## src/rtl/cu_pkg.sv

```systemverilog
`default_nettype none
// +--------------------------------------------------------------------+
// | cu_pkg : opcodes, control encodings and the stage control bundle   |
// | Rev 1.0                                                             |
// +--------------------------------------------------------------------+
package cu_pkg;

  localparam logic [6:0] c_OP_R      = 7'b0110011;
  localparam logic [6:0] c_OP_IALU   = 7'b0010011;
  localparam logic [6:0] c_OP_LOAD   = 7'b0000011;
  localparam logic [6:0] c_OP_STORE  = 7'b0100011;
  localparam logic [6:0] c_OP_BRANCH = 7'b1100011;
  localparam logic [6:0] c_OP_JAL    = 7'b1101111;
  localparam logic [6:0] c_OP_JALR   = 7'b1100111;
  localparam logic [6:0] c_OP_LUI    = 7'b0110111;
  localparam logic [6:0] c_OP_AUIPC  = 7'b0010111;

  localparam logic [3:0] c_ALU_ADD   = 4'b0000;
  localparam logic [3:0] c_ALU_SUB   = 4'b0001;
  localparam logic [3:0] c_ALU_AND   = 4'b0010;
  localparam logic [3:0] c_ALU_OR    = 4'b0011;
  localparam logic [3:0] c_ALU_XOR   = 4'b0100;
  localparam logic [3:0] c_ALU_SLT   = 4'b0101;
  localparam logic [3:0] c_ALU_SLTU  = 4'b0110;
  localparam logic [3:0] c_ALU_SLL   = 4'b0111;
  localparam logic [3:0] c_ALU_SRL   = 4'b1000;
  localparam logic [3:0] c_ALU_SRA   = 4'b1001;
  localparam logic [3:0] c_ALU_PASSB = 4'b1010;

  localparam logic [2:0] c_IMM_I = 3'b000;
  localparam logic [2:0] c_IMM_S = 3'b001;
  localparam logic [2:0] c_IMM_B = 3'b010;
  localparam logic [2:0] c_IMM_J = 3'b011;
  localparam logic [2:0] c_IMM_U = 3'b100;

  localparam logic [1:0] c_RES_ALU = 2'b00;
  localparam logic [1:0] c_RES_MEM = 2'b01;
  localparam logic [1:0] c_RES_PC4 = 2'b10;

  typedef struct packed {
    logic       regwr;
    logic [1:0] resultsrc;
    logic       memwr;
    logic       jump;
    logic       jalr;
    logic       branch;
    logic [3:0] aluctrl;
    logic       alusrc;
    logic       alusrcA;
    logic [2:0] funct3;   // kept only for branches, resolved in Execute
    logic       trap;
  } ctrlBundle_t;

endpackage
`default_nettype wire

```

## src/rtl/cu_decode.sv

```systemverilog
`default_nettype none
// +--------------------------------------------------------------------+
// | cu_decode : combinational main decoder and ALU decoder             |
// | Rev 1.0                                                             |
// +--------------------------------------------------------------------+
module cu_decode
  import cu_pkg::*;
(
  input  logic [6:0]  i_opD,
  input  logic [2:0]  i_funct3D,
  input  logic        i_funct7_5D,
  output ctrlBundle_t o_ctrl,
  output logic [2:0]  o_immsrc,
  output logic        o_illegal
);

  logic [1:0] w_aluOp;

  always_comb begin
    o_ctrl    = '0;
    o_immsrc  = c_IMM_I;
    o_illegal = 1'b0;
    w_aluOp   = 2'b00;
    case (i_opD)
      c_OP_R: begin
        o_ctrl.regwr = 1'b1;
        w_aluOp      = 2'b10;
      end
      c_OP_IALU: begin
        o_ctrl.regwr  = 1'b1;
        o_ctrl.alusrc = 1'b1;
        w_aluOp       = 2'b10;
      end
      c_OP_LOAD: begin
        o_ctrl.regwr     = 1'b1;
        o_ctrl.alusrc    = 1'b1;
        o_ctrl.resultsrc = c_RES_MEM;
        o_illegal        = (i_funct3D == 3'b011) || (i_funct3D[2:1] == 2'b11);
      end
      c_OP_STORE: begin
        o_ctrl.memwr  = 1'b1;
        o_ctrl.alusrc = 1'b1;
        o_immsrc      = c_IMM_S;
        o_illegal     = i_funct3D[2] || (i_funct3D[1:0] == 2'b11);
      end
      c_OP_BRANCH: begin
        o_ctrl.branch = 1'b1;
        o_ctrl.funct3 = i_funct3D;
        o_immsrc      = c_IMM_B;
        w_aluOp       = 2'b01;
        o_illegal     = (i_funct3D[2:1] == 2'b01);
      end
      c_OP_JAL: begin
        o_ctrl.regwr     = 1'b1;
        o_ctrl.jump      = 1'b1;
        o_ctrl.resultsrc = c_RES_PC4;
        o_immsrc         = c_IMM_J;
      end
      c_OP_JALR: begin
        o_ctrl.regwr     = 1'b1;
        o_ctrl.jump      = 1'b1;
        o_ctrl.jalr      = 1'b1;
        o_ctrl.alusrc    = 1'b1;
        o_ctrl.resultsrc = c_RES_PC4;
        o_illegal        = (i_funct3D != 3'b000);
      end
      c_OP_LUI: begin
        o_ctrl.regwr  = 1'b1;
        o_ctrl.alusrc = 1'b1;
        o_immsrc      = c_IMM_U;
        w_aluOp       = 2'b11;
      end
      c_OP_AUIPC: begin
        o_ctrl.regwr   = 1'b1;
        o_ctrl.alusrc  = 1'b1;
        o_ctrl.alusrcA = 1'b1;
        o_immsrc       = c_IMM_U;
      end
      default: o_illegal = 1'b1;
    endcase

    case (w_aluOp)
      2'b00: o_ctrl.aluctrl = c_ALU_ADD;
      2'b01: o_ctrl.aluctrl = c_ALU_SUB;
      2'b11: o_ctrl.aluctrl = c_ALU_PASSB;
      default: begin
        case (i_funct3D)
          // bit 30 is an immediate bit for addi, so only R-type may subtract
          3'b000:  o_ctrl.aluctrl = (i_opD[5] && i_funct7_5D) ? c_ALU_SUB : c_ALU_ADD;
          3'b001:  o_ctrl.aluctrl = c_ALU_SLL;
          3'b010:  o_ctrl.aluctrl = c_ALU_SLT;
          3'b011:  o_ctrl.aluctrl = c_ALU_SLTU;
          3'b100:  o_ctrl.aluctrl = c_ALU_XOR;
          3'b101:  o_ctrl.aluctrl = i_funct7_5D ? c_ALU_SRA : c_ALU_SRL;
          3'b110:  o_ctrl.aluctrl = c_ALU_OR;
          default: o_ctrl.aluctrl = c_ALU_AND;
        endcase
      end
    endcase
  end

endmodule
`default_nettype wire

```

## src/rtl/cu_pipe.sv

```systemverilog
`default_nettype none
// +--------------------------------------------------------------------+
// | cu_pipe : pipelined RV32I control unit (Decode -> E/M/W registers) |
// | Option macro: CU_ILLEGAL_TRAP_EN (illegal-instruction trap path)   |
// | Rev 1.0                                                             |
// +--------------------------------------------------------------------+
module cu_pipe
  import cu_pkg::*;
#(
  parameter int ALUCTRL_W = 4,
  parameter int IMMSRC_W  = 3
) (
  input  logic                 clk,
  input  logic                 rst_n,
  input  logic [6:0]           opD,
  input  logic [2:0]           funct3D,
  input  logic                 funct7_5D,
  input  logic                 flushE,
  input  logic                 zeroE,
  input  logic                 ltE,
  input  logic                 ltuE,
  output logic [IMMSRC_W-1:0]  immsrcD,
  output logic                 illegalD,
  output logic                 ALUsrcAE,
  output logic                 ALUsrcE,
  output logic [ALUCTRL_W-1:0] ALUctrlE,
  output logic                 jumpE,
  output logic                 jalrE,
  output logic                 branchE,
  output logic                 pcsrcE,
  output logic                 memwrM,
  output logic                 regwrM,
  output logic                 regwrW,
  output logic [1:0]           resultsrcM,
  output logic [1:0]           resultsrcW,
  output logic                 trapW
);

  ctrlBundle_t w_ctrlD;
  ctrlBundle_t w_ctrlENext;
  ctrlBundle_t r_ctrlE;
  ctrlBundle_t r_ctrlM;
  ctrlBundle_t r_ctrlW;
  logic [2:0]  w_immsrcD;
  logic        w_illegalD;
  logic        w_condE;
  logic        w_pcsrcE;
  logic        w_unusedStageBits;

  cu_decode u_decode (
    .i_opD       (opD),
    .i_funct3D   (funct3D),
    .i_funct7_5D (funct7_5D),
    .o_ctrl      (w_ctrlD),
    .o_immsrc    (w_immsrcD),
    .o_illegal   (w_illegalD)
  );

  always_comb begin
    case (r_ctrlE.funct3)
      3'b000:  w_condE = zeroE;
      3'b001:  w_condE = !zeroE;
      3'b100:  w_condE = ltE;
      3'b101:  w_condE = !ltE;
      3'b110:  w_condE = ltuE;
      3'b111:  w_condE = !ltuE;
      default: w_condE = 1'b0;
    endcase
  end

  assign w_pcsrcE = r_ctrlE.jump | (r_ctrlE.branch & w_condE);

`ifdef CU_ILLEGAL_TRAP_EN
  logic r_trapW;

  // an illegal instruction becomes a bubble that carries only its trap bit
  always_comb begin
    w_ctrlENext = w_ctrlD;
    if (w_illegalD) begin
      w_ctrlENext      = '0;
      w_ctrlENext.trap = 1'b1;
    end
  end

  always_ff @(posedge clk or negedge rst_n) begin
    if (!rst_n) begin
      r_trapW <= 1'b0;
    end else begin
      r_trapW <= r_trapW | r_ctrlM.trap;
    end
  end

  assign trapW = r_trapW;
`else
  assign w_ctrlENext = w_ctrlD;
  assign trapW       = 1'b0;
`endif

  always_ff @(posedge clk or negedge rst_n) begin
    if (!rst_n) begin
      r_ctrlE <= '0;
      r_ctrlM <= '0;
      r_ctrlW <= '0;
    end else begin
      r_ctrlE <= (flushE || w_pcsrcE) ? '0 : w_ctrlENext;
      r_ctrlM <= r_ctrlE;
      r_ctrlW <= r_ctrlM;
    end
  end

  // later stages only consume a subset of the shared bundle
  assign w_unusedStageBits = ^{r_ctrlM, r_ctrlW};

  assign immsrcD    = IMMSRC_W'(w_immsrcD);
  assign illegalD   = w_illegalD;
  assign ALUsrcAE   = r_ctrlE.alusrcA;
  assign ALUsrcE    = r_ctrlE.alusrc;
  assign ALUctrlE   = ALUCTRL_W'(r_ctrlE.aluctrl);
  assign jumpE      = r_ctrlE.jump;
  assign jalrE      = r_ctrlE.jalr;
  assign branchE    = r_ctrlE.branch;
  assign pcsrcE     = w_pcsrcE;
  assign memwrM     = r_ctrlM.memwr;
  assign regwrM     = r_ctrlM.regwr;
  assign resultsrcM = r_ctrlM.resultsrc;
  assign regwrW     = r_ctrlW.regwr;
  assign resultsrcW = r_ctrlW.resultsrc;

endmodule
`default_nettype wire

```

## config.mk

```make
export PLATFORM = asap7
export DESIGN_NAME = cu_pipe
export DESIGN_NICKNAME = d
export VERILOG_FILES = /design/src/rtl/cu_pkg.sv /design/src/rtl/cu_decode.sv /design/src/rtl/cu_pipe.sv
export SDC_FILE = /design/constraint.sdc
export NUM_CORES = 1
export LEC_CHECK = 0
export BUFFER_PORTS_ARGS = -buffer_cell BUFx2_ASAP7_75t_R
export CAP_MARGIN = 10
export CORE_UTILIZATION = 40
export CORNER = BC
export DETAILED_ROUTE_END_ITERATION = 7
export PLACE_DENSITY = 0.63
export SLEW_MARGIN = 10
export SYNTH_ARGS = -nofsm -noshare
export SYNTH_HDL_FRONTEND = slang
export SYNTH_SLANG_ARGS = --single-unit
```

## constraint.sdc

```tcl
# times in ps, capacitances in fF
create_clock -name clk -period 450 [get_ports clk]
set_clock_uncertainty 5 [all_clocks]
set_input_delay 45 -clock clk [delete_from_list [all_inputs] [get_ports clk]]
set_output_delay 45 -clock clk [all_outputs]
set_load 1 [all_outputs]
```

======== Word level (Yosys, flattened, before mapping) ========
Index checks and enable logic that the tools add are counted.
storage, ports and cells
  register bits ........................... 23
  latch bits .............................. 0
  bits in writable memories ............... 0
  memory bits (read-only) ................. 0
  input bits .............................. 17
  memories kept ........................... 0
cells by class
  add/sub/neg operators ................... 0
  multiply operators ...................... 0
  div/mod/pow operators ................... 0
  order comparisons ....................... 0
  equal/unequal tests ..................... 25
  shift operators ......................... 0
  multiplexer cells ....................... 18
  bitwise gates (word level) .............. 2
  reduce and logical (&&, ||, !) cells .... 17
operator list
  kind                                                  count
  case mux 4 bit (7 select lines)                       1
  equality test 3 bit (second input constant)           7
  equality test 7 x 6 -> 1 bit (second input constant)  3
  equality test 7 bit (second input constant)           3
  2-to-1 mux 17 bit                                     1
  equality test 7 x 5 -> 1 bit (second input constant)  2
  case mux 3 bit (4 select lines)                       1
  case mux 4 bit (3 select lines)                       1
  2-to-1 mux 1 bit                                      9
  equality test 7 x 2 -> 1 bit (second input constant)  1
  OR reduction 7 bit                                    1
  equality test 2 bit (second input constant)           3
  equality test 3 x 1 -> 1 bit (second input constant)  2
  equality test 3 x 2 -> 1 bit (second input constant)  2
  logical NOT 3 bit                                     2
  case mux 1 bit (6 select lines)                       1
  case mux 2 bit (3 select lines)                       1
  OR reduction 2 bit                                    3
  OR reduction 6 bit                                    1
  case mux 1 bit (5 select lines)                       1
  OR reduction 5 bit                                    1
  equality test 2 x 1 -> 1 bit (second input constant)  2
  case mux 2 bit (2 select lines)                       1
  logical NOT 1 bit                                     3
  other kinds (7)                                       9

======== Logic depth before layout (Yosys ltp) ========
Gate-level depths: netlist (run 1).
  word-level depth ........................ 6
  depth in mapped cells ................... 7

======== Hierarchy ========
From an unflattened synthesis (run 1), not the netlist that was laid out.
second synthesis, totals
  cell total of the unflattened synthesis .. 142
  area, all modules ....................... 20.747 µm²
by module, submodules not included
  module     times used  cells an instance  area each (µm²)
  cu_pipe    1           81                 15.047
  cu_decode  1           61                 5.701

======== Least setup slack after synthesis (run 1) ========
No wires, ideal clock.
  path type ............................... input-to-output
  from .................................... in opD[5]
  to ...................................... out immsrcD[0]
  arrival ................................. 146.2 ps
  required time ........................... 400.0 ps
  setup slack ............................. 253.8 ps
  stages on the path ...................... 5
  buffers on the path ..................... 1
  cells stage by stage .................... BUFx2 -> INVx1 -> OR3x1 -> OR4x1 -> NAND2x1
on the way
  cells in the longest elaborated chain, start to end .. 3
  elaborated cells between the ends (all ways) .. 7
  those cells by class .................... eq/ne: 5; mux: 1; reduce/logical: 1
ends and longest elaborated chain
  item                                                                                 line             RTL
  start: declaration                                                                   cu_pipe.sv:15    input logic [6:0] opD,
  equality test 7 x 6 -> 1 bit / equality test 7 x 5 -> 1 bit (equally long branches)  cu_decode.sv:24  case (i_opD)
  OR reduction 2 bit (no line)                                                         n/a
  case mux 3 bit (4 select lines) (*)                                                  cu_decode.sv:24
  end: declaration                                                                     cu_pipe.sv:22    output logic [IMMSRC_W-1:0] immsrcD,
Every way passes the cells marked *; elsewhere a longest branch is shown, timed or not.

======== Worst setup path after layout (run 1) ========
  from .................................... reg r_ctrlE[1] (netlist name)
  to ...................................... out pcsrcE
on the way
  cells in the longest elaborated chain, start to end .. 4
  elaborated cells between the ends (all ways) .. 9
  those cells by class .................... eq/ne: 5; mux: 1; bitwise: 2; reduce/logical: 1
ends and longest elaborated chain
  item                                               line            RTL
  start: declaration                                 cu_pipe.sv:41   ctrlBundle_t r_ctrlE;
  start signal: assignment                           cu_pipe.sv:105  r_ctrlE <= (flushE || w_pcsrcE) ? '0 : w_ctrlENext;
  equality test 3 bit, or another cell as far along  cu_pipe.sv:60   case (r_ctrlE.funct3)
  case mux 1 bit (6 select lines) (*)                cu_pipe.sv:60
  bitwise AND 1 bit (*)                              cu_pipe.sv:71   assign w_pcsrcE = r_ctrlE.jump | (r_ctrlE.branch & w_condE);
  OR 1 bit (*)                                       cu_pipe.sv:71
  end: declaration                                   cu_pipe.sv:30   output logic pcsrcE,
Marks and branches as above.

==> results.toml, run 1 <==
[global_route]
grt_max_degree = 23
track_usage_pct = 5.19
grt_pass1_wl_um = 515
first_global_vias = 1153
grt_overflow = 0

[placed_design]
dp_slack_ps = 220
post_dp_cell_area_um2 = 22.2
dpl.cell_count = 230
hpwl_um = 258
port_buffers = 37
gp_routability_congestion = 0.484

[cells_and_area]
final_common_cell = "BUFx2"
areaGrowthSynthToFinish_pct = 23.4
design_area_um2 = 22.5
layout-drive-gt1-share_pct = 37.1
layout_common_cells = "40 x BUFx2, 33 x INVx1, 22 x DFFASRHQNx1, 22 x TIEHIx1, 9 x AO21x1"
fin_nets = 204
instances_no_fill = 234
n_antenna_cell = 0

[synth]
netlist_instances = 135
yosys_warnings = 1
async_reset_ff_share_pct = 100
synthFlopType = "DFFASRHQNx1"
synth_area_um2 = 18.3
postSynthAreaPerCell_um2 = 0.135
ys_ff_latch = 22
yosysSeqAreaShare_pct = 45.7
synth_top_area_share_pct = 45.7
synth_cell_types = 25
synth_area_leader_cell = "DFFASRHQNx1"
synth_area_leaders = "DFFASRHQNx1 46%, INVx1 7.9%, AO21x1 4.3%"

[clocking]
cts_tree = "done"
clk_latency_ps = 35
cts-resized-gates = 0
cts_inserted_buffers = 3
cts-htree-levels = 1
clock_path_buffers = 2
cts-root-buf = "BUFx2"
cts_sinks = 22
cts.clk_slew.worst_paths_ps = 27
hold_buffers = 0
cts_setup_buffers = 0

[timing]
slew_violations = 0
clock.fmax_mhz = 4220
tns_ps = 0
setup_viol = 0
fin_ws_ps = 213
max_slew_margin_pct = 78.4
grt_setup_unrepaired = "false"
worstMarginPinSlew_ps = 69.0
min_period_over_period_pct = 52.7
hold_viol = 0
post-route-min-period_ps = 237

[floorplan]
dieHeight_um = 8.76
start_util_pct = 42.1
die_x_um = 8.76
dieArea_um2 = 76.7
std_cell_rows = 24
core_um2 = 43.4
io_pins = 39

[drt]
num_vias = 1255
avgRoutedWirePerCell_um = 1.30
via_per_inst = 5.36
drc_errors = 0
ant_nets = 0
dr.pass1.iters = 2
wl_um = 304
drt_iter0_drc = 59

[flow_run]
drv_cap = 0

[critical_path]
cp_max_fo = 3
critPathKind = "reg2out"
critical_path_required_ps = 400
r2r-start = "r_ctrlE[1]$_DFF_PN0_"
r2r_end = "ALUctrlE[3]$_DFF_PN0_"
reg2reg_depth = 5
endpoint_kind = "output pin"
cp-start-kind = "flip-flop"
arrival_ps = 187
rrSetupSlack_ps = 251

[status]
status = "finished clean"

[pwr]
powerDensity_mw_per_mm2 = 4180
p_leak_nw = 10.6
ir_drop_v = 0.000962

[worst_hold_path]
hold_class = "in2async"
-- cells by family after synthesis --
logic type	synth area share, %
AND/OR/NAND/NOR	26.6
buffers and inverters	13.6
XOR/XNOR	2.88
AO/OA/AOI/OAI	10.8
flip-flops	45.7
other	0.479
-- critical path, cell delays in order, from the launching register on --
cell,delay (ps)
DFFASRHQNx1,60
XOR2x1,26
OR4x1,32
AND4x2,16
INVx1,5
BUFx2,13
-- per-stage QoR --
step,total power [mW],util [%],hold WS [ps]
final,0.0942,51.9,10.4
after global routing,0.0984,51.9,8.85
after CTS,0.0947,51.9,9.78
after detailed placement,0.0626,51.2,26.1
after global placement,0.0624,51.2,25.9
after floorplan,0.0569,-,23.1
-- layer usage --
| metal | GRT usage [%] | wire (µm) | vias up |
|---|---|---|---|
| M7 | 0 | 0 | - |
| M6 | 0 | 0 | 0 |
| M5 | 3.14 | 20 | 0 |
| M4 | 1.88 | 28 | 20 |
| M3 | 9.78 | 144 | 67 |
| M2 | 10.8 | 112 | 664 |
| M1 | - | - | 504 |
-- power by group --
part	total, mW	internal, mW	leakage (nW)	switching [mW]
clock network	0.0330	0.0104	0.179	0.0226
logic	0.0206	0.00810	8.25	0.0125
registers	0.0405	0.0404	2.19	0.000167
-- registers in the layout (all words and copies together) (netlist names), 2 cells and up --
signal      count
ALUctrlE        4
r_ctrlE         6
resultsrcW      2
resultsrcM      2
-- how the worst max path moves through the flow --
stage	startpoint	to	cells after the start
final	r_ctrlE[1]$_DFF_PN0_	pcsrcE	5
after global routing	r_ctrlE[1]$_DFF_PN0_	pcsrcE	5
after CTS	r_ctrlE[1]$_DFF_PN0_	pcsrcE	5
after detailed placement	opD[2]	illegalD	7
after global placement	opD[2]	illegalD	7
after floorplan	opD[5]	immsrcD[0]	5
-- synth_stat cells, drive strengths merged (3+ instances only) --
master,n
AND2,8
AND3,12
AND4,6
AO21,9
AO221,3
BUF,11
DFFASRHQN,22
INV,33
NAND2,3
NOR2,3
OA21,5
OR3,4
OR4,5
XOR2,3
-- cell type report --
| class | instances | area [µm²] |
|---|---|---|
| tap | 48 | 1.40 |
| inverter | 33 | 1.44 |
| timing repair buffer | 37 | 2.70 |
| multi-input combinational | 67 | 7.35 |
| clock inverter | 1 | 0.0729 |
| fill | 239 | 20.9 |
| sequential | 22 | 8.34 |
| tie | 23 | 1.01 |
| clock buffer | 3 | 0.219 |
(Power assumes the default switching activity.)
==> run 2, diff against run 1 <==
Clock period 450 ps to 220 ps, I/O delays scaled along.
==> run 2 against run 1 <==
The flow now finishes with violations (negative hold slack). Cell area rose by 0.97%. Core utilization rose by 0.50 points. Register-to-register slack worse by 230 ps. Sequential cell count stayed put. Via count up 3.2%. Wire length rose by 10%. Critical endpoint unchanged.
==> results.toml, run 2 (synthesized netlist as in run 1, its figures left out) <==
[clocking]
cts-root-buf = "BUFx2"
clk_latency_ps = 34
clock_path_buffers = 2
cts-htree-levels = 1
cts_setup_buffers = 0
cts.clk_slew.worst_paths_ps = 26
cts_sinks = 22
cts_inserted_buffers = 3
cts_tree = "done"

[floorplan]
dieHeight_um = 8.76
die_x_um = 8.76
io_pins = 39
core_um2 = 43.4
std_cell_rows = 24
start_util_pct = 42.1
dieArea_um2 = 76.7

[critical_path]
cp_num_buf_inv = 2
critPathKind = "reg2out"
r2r_end = "ALUctrlE[1]$_DFF_PN0_"
crit_cells = 5
r2r-start = "r_ctrlE[1]$_DFF_PN0_"
critPathSlowestCell = "DFFASRHQNx1"
crit_end = "pcsrcE"
cp_max_fo = 3
rrSetupSlack_ps = 23
crit_chain = "XOR2x1 -> OR4x1 -> AND4x2 -> INVx1 -> BUFx2"
arrival_ps = 185
endpoint_kind = "output pin"
startpoint = "r_ctrlE[1]$_DFF_PN0_"
cp-start-kind = "flip-flop"
cp_top_family = "flip-flops"
critical_path_required_ps = 193
cpPeakStageDelay_ps = 60
reg2reg_depth = 5

[drt]
drc_errors = 0
avgRoutedWirePerCell_um = 1.41
via_per_inst = 5.46
drt_iter0_drc = 37
dr.pass1.iters = 2
wl_um = 335
num_vias = 1295
ant_nets = 0

[cells_and_area]
areaGrowthSynthToFinish_pct = 24.6
fin_nets = 208
instances_no_fill = 237
fill_cells = 238
register_area_um2 = 8.34
layout_common_cells = "44 x BUFx2, 33 x INVx1, 22 x DFFASRHQNx1, 22 x TIEHIx1, 9 x AO21x1"
largest_reg_flops = 6
final_common_cell = "BUFx2"
design_area_um2 = 22.7
multi_input_comb_area_um2 = 7.35
layout-drive-gt1-share_pct = 38.1
n_antenna_cell = 0
regMostFlops = "r_ctrlE"

[pwr]
powerDensity_mw_per_mm2 = 8310
ir_drop_v = 0.00180
p_leak_nw = 10.7

[timing]
grt_setup_unrepaired = "false"
setup_viol = 0
worstMarginPinSlew_ps = 71.6
slew_violations = 0
max_slew_margin_pct = 77.6
worst_hold_slack_ps = -0.417
post-route-min-period_ps = 212
fin_ws_ps = 7.56
hold_viol = 4
min_period_over_period_pct = 96.6
tns_ps = 0
clock.fmax_mhz = 4710

[global_route]
grt_pass1_wl_um = 544
first_global_vias = 1252
grt_max_degree = 23
grt_overflow = 0
track_usage_pct = 5.54

[worst_hold_path]
hold_class = "in2async"

[flow_run]
drv_cap = 0

[placed_design]
post_dp_cell_area_um2 = 22.2
gp_routability_congestion = 0.484
port_buffers = 37
dpl.cell_count = 230
dp_slack_ps = 24.9
hpwl_um = 268

[status]
violations = "negative hold slack"
status = "complete, but fails checks"
[run 2: report_power, final]
| group | switching [mW] | total (mW) | internal [mW] |
|---|---|---|---|
| clock | 0.0431 | 0.0619 | 0.0188 |
| combinational | 0.0265 | 0.0442 | 0.0177 |
| sequential | 0.000344 | 0.0829 | 0.0826 |
[run 2: final cells by class]
cell class / count / area share [%]
clock buffers: 3 / 0.962
inverters: 33 / 6.35
multi-input cells: 67 / 32.3
flip-flops and latches: 22 / 36.7
well taps: 48 / 6.15
tie cells: 23 / 4.42
repair buffers: 41 / 13.1
[run 2: how the worst min path moves through the flow]
stage               depth (start not counted)                       to                  start
global placement                            1         memwrM$_DFF_PN0_  r_ctrlE[13]$_DFF_PN0_
CTS                                         2  resultsrcW[1]$_DFF_PN0_                  rst_n
global route                                2  resultsrcW[1]$_DFF_PN0_                  rst_n
floorplan                                   0    ALUctrlE[0]$_DFF_PN0_                  rst_n
finish                                      2  resultsrcW[1]$_DFF_PN0_                  rst_n
detailed placement                          1  resultsrcM[0]$_DFF_PN0_  r_ctrlE[14]$_DFF_PN0_
[run 2: per-stage QoR]
stage	hold WS, ps	total power [mW]	util (%)
finish	-0.417	0.189	52.4
global route	0.403	0.195	52.4
CTS	0.929	0.189	52.4
detailed placement	26.5	0.128	51.2
global placement	25.9	0.128	51.2
floorplan	0.0965	0.116	-
[run 2: routing by layer]
layer	track usage [%]	vias to the layer above	wire, µm
M1	-	509	-
M2	11.8	692	130
M3	10.8	75	161
M4	1.72	19	26
M5	2.81	0	18
M6	0	0	0
M7	0	-	0
[run 2: repair_timing]
action	CTS	global route
endpoints found under the hold margin	25	0
gates resized for setup	0	0
hold buffers	4	0
==> run 3, diff against run 2 <==
Settings changed: PLACE_DENSITY 0.63 to 0.66, REMOVE_ABC_BUFFERS from default to 1, SLEW_MARGIN 10 to 20.
==> run 3 against run 2 <==
The flow now finishes without violations. Sequential cell count unchanged. Wire length down 2.1%. Cell count is 1.3% higher. Largest power group unchanged.
==> results.toml, run 3 (synthesized netlist as in run 1, its figures left out) <==
[cells_and_area]
multi_input_comb_area_um2 = 7.35
layout_common_cells = "46 x BUFx2, 33 x INVx1, 22 x DFFASRHQNx1, 22 x TIEHIx1, 9 x AO21x1"
largest_reg_flops = 6
instances_no_fill = 240
final_common_cell = "BUFx2"
finish.utilization_pct = 52.9
regMostFlops = "r_ctrlE"
n_antenna_cell = 0
fin_nets = 210
register_area_um2 = 8.34
fill_cells = 255
layout-drive-gt1-share_pct = 39.1
areaGrowthSynthToFinish_pct = 25.8

[worst_hold_path]
hold_class = "in2reg"

[global_route]
grt_pass1_wl_um = 538
grt_overflow = 0
first_global_vias = 1259
grt_max_degree = 16
track_usage_pct = 5.40

[placed_design]
gp_routability_congestion = 0.505
hpwl_um = 262
port_buffers = 37
dpl.cell_count = 230

[timing]
setup_viol = 0
max_slew_margin_pct = 84.7
worst_hold_slack_ps = 2.12
hold_viol = 0
clock.fmax_mhz = 4740
grt_setup_unrepaired = "false"
slew_violations = 0
post-route-min-period_ps = 211
min_period_over_period_pct = 95.9
tns_ps = 0
worstMarginPinSlew_ps = 49.0

[floorplan]
io_pins = 39
die_x_um = 8.76
dieHeight_um = 8.76
start_util_pct = 42.1
dieArea_um2 = 76.7
core_um2 = 43.4
std_cell_rows = 24

[clocking]
clk_latency_ps = 35
cts_tree = "done"
cts-root-buf = "BUFx2"
cts-resized-gates = 0
cts-htree-levels = 1
cts_inserted_buffers = 3
cts.clk_slew.worst_paths_ps = 27
hold_buffers = 6
cts_sinks = 22
cts_setup_buffers = 0
clock_path_buffers = 2

[drt]
ant_nets = 0
avgRoutedWirePerCell_um = 1.37
wl_um = 328
drc_errors = 0
drt_iter0_drc = 37
num_vias = 1327
via_per_inst = 5.53
dr.pass1.iters = 2

[pwr]
ir_drop_v = 0.00215
p_leak_nw = 10.9
powerDensity_mw_per_mm2 = 8470

[critical_path]
arrival_ps = 184
cpPeakStageDelay_ps = 60
cp_top_family = "flip-flops"
critPathSlowestCell = "DFFASRHQNx1"
cp_max_fo = 3
cp-start-kind = "flip-flop"
crit_chain = "XOR2x1 -> OR4x1 -> AND4x2 -> INVx1 -> BUFx2"
critical_path_required_ps = 193
endpoint_kind = "output pin"
critPathKind = "reg2out"
cp_num_buf_inv = 2

[flow_run]
drv_cap = 0

[status]
status = "finished clean"
[run 3: cell count changes in the layout (fill, tap and decap cells not counted)]
cell / before / now
BUFx2: 44 / 46
INVx3: 0 / 1
[run 3: path summary, 6_finish.rpt]
check / startpoint / to / slack [ps] / cells past startpoint
worst max-delay path: r_ctrlE[1]$_DFF_PN0_ / pcsrcE / 9 / 5
worst min-delay path: opD[2] / jalrE$_DFF_PN0_ / 2 / 2
worst max register to register: r_ctrlE[1]$_DFF_PN0_ / ALUctrlE[1]$_DFF_PN0_ / 23 / 5
worst min register to register: r_ctrlE[13]$_DFF_PN0_ / memwrM$_DFF_PN0_ / 26 / 1
max in group asynchronous: rst_n / r_ctrlE[1]$_DFF_PN0_ / 160 / 4
min in group asynchronous: rst_n / resultsrcM[1]$_DFF_PN0_ / 6 / 3
[run 3: where the power goes]
group          leakage [nW]  internal, mW  switching (mW)
clock network         0.179        0.0212          0.0455
registers              2.19        0.0826        0.000337
logic                  8.51        0.0183          0.0266
[run 3: worst register-to-register path, stage by stage (launching register included)]
cell and delay [ps]:
DFFASRHQNx1 60, XOR2x1 20, OR4x1 17, AND5x2 46, AND2x2 23, OA21x2 16
[run 3: metal layers]
| metal | part of all wire [%] | routed length, µm | vias to the layer above | global-route usage (%) |
|---|---|---|---|---|
| M1 | - | - | 516 | - |
| M2 | 34 | 111 | 704 | 10.5 |
| M3 | 48 | 159 | 88 | 11.3 |
| M4 | 11 | 35 | 19 | 1.55 |
| M5 | 6.7 | 22 | 0 | 3.09 |
| M6 | 0 | 0 | 0 | 0 |
| M7 | 0 | 0 | - | 0 |
[run 3: final cells by class]
| type | count | area share (%) |
|---|---|---|
| inverters | 33 | 6.29 |
| clock inverters | 1 | 0.317 |
| multi-input cells | 67 | 32.0 |
| tie cells | 23 | 4.38 |
| well taps | 48 | 6.10 |
| clock buffers | 3 | 0.952 |
| repair buffers | 43 | 13.7 |
| flip-flops and latches | 22 | 36.3 |
[run 3: through the flow]
stage               area, µm²  power, mW  setup slack (ps)
floorplan                18.1      0.109              33.3
global placement         22.2      0.127              28.5
detailed placement       22.2      0.128              24.6
CTS                      23.0      0.195              8.44
global route             23.0      0.201              3.39
finish                   23.0      0.195              9.02
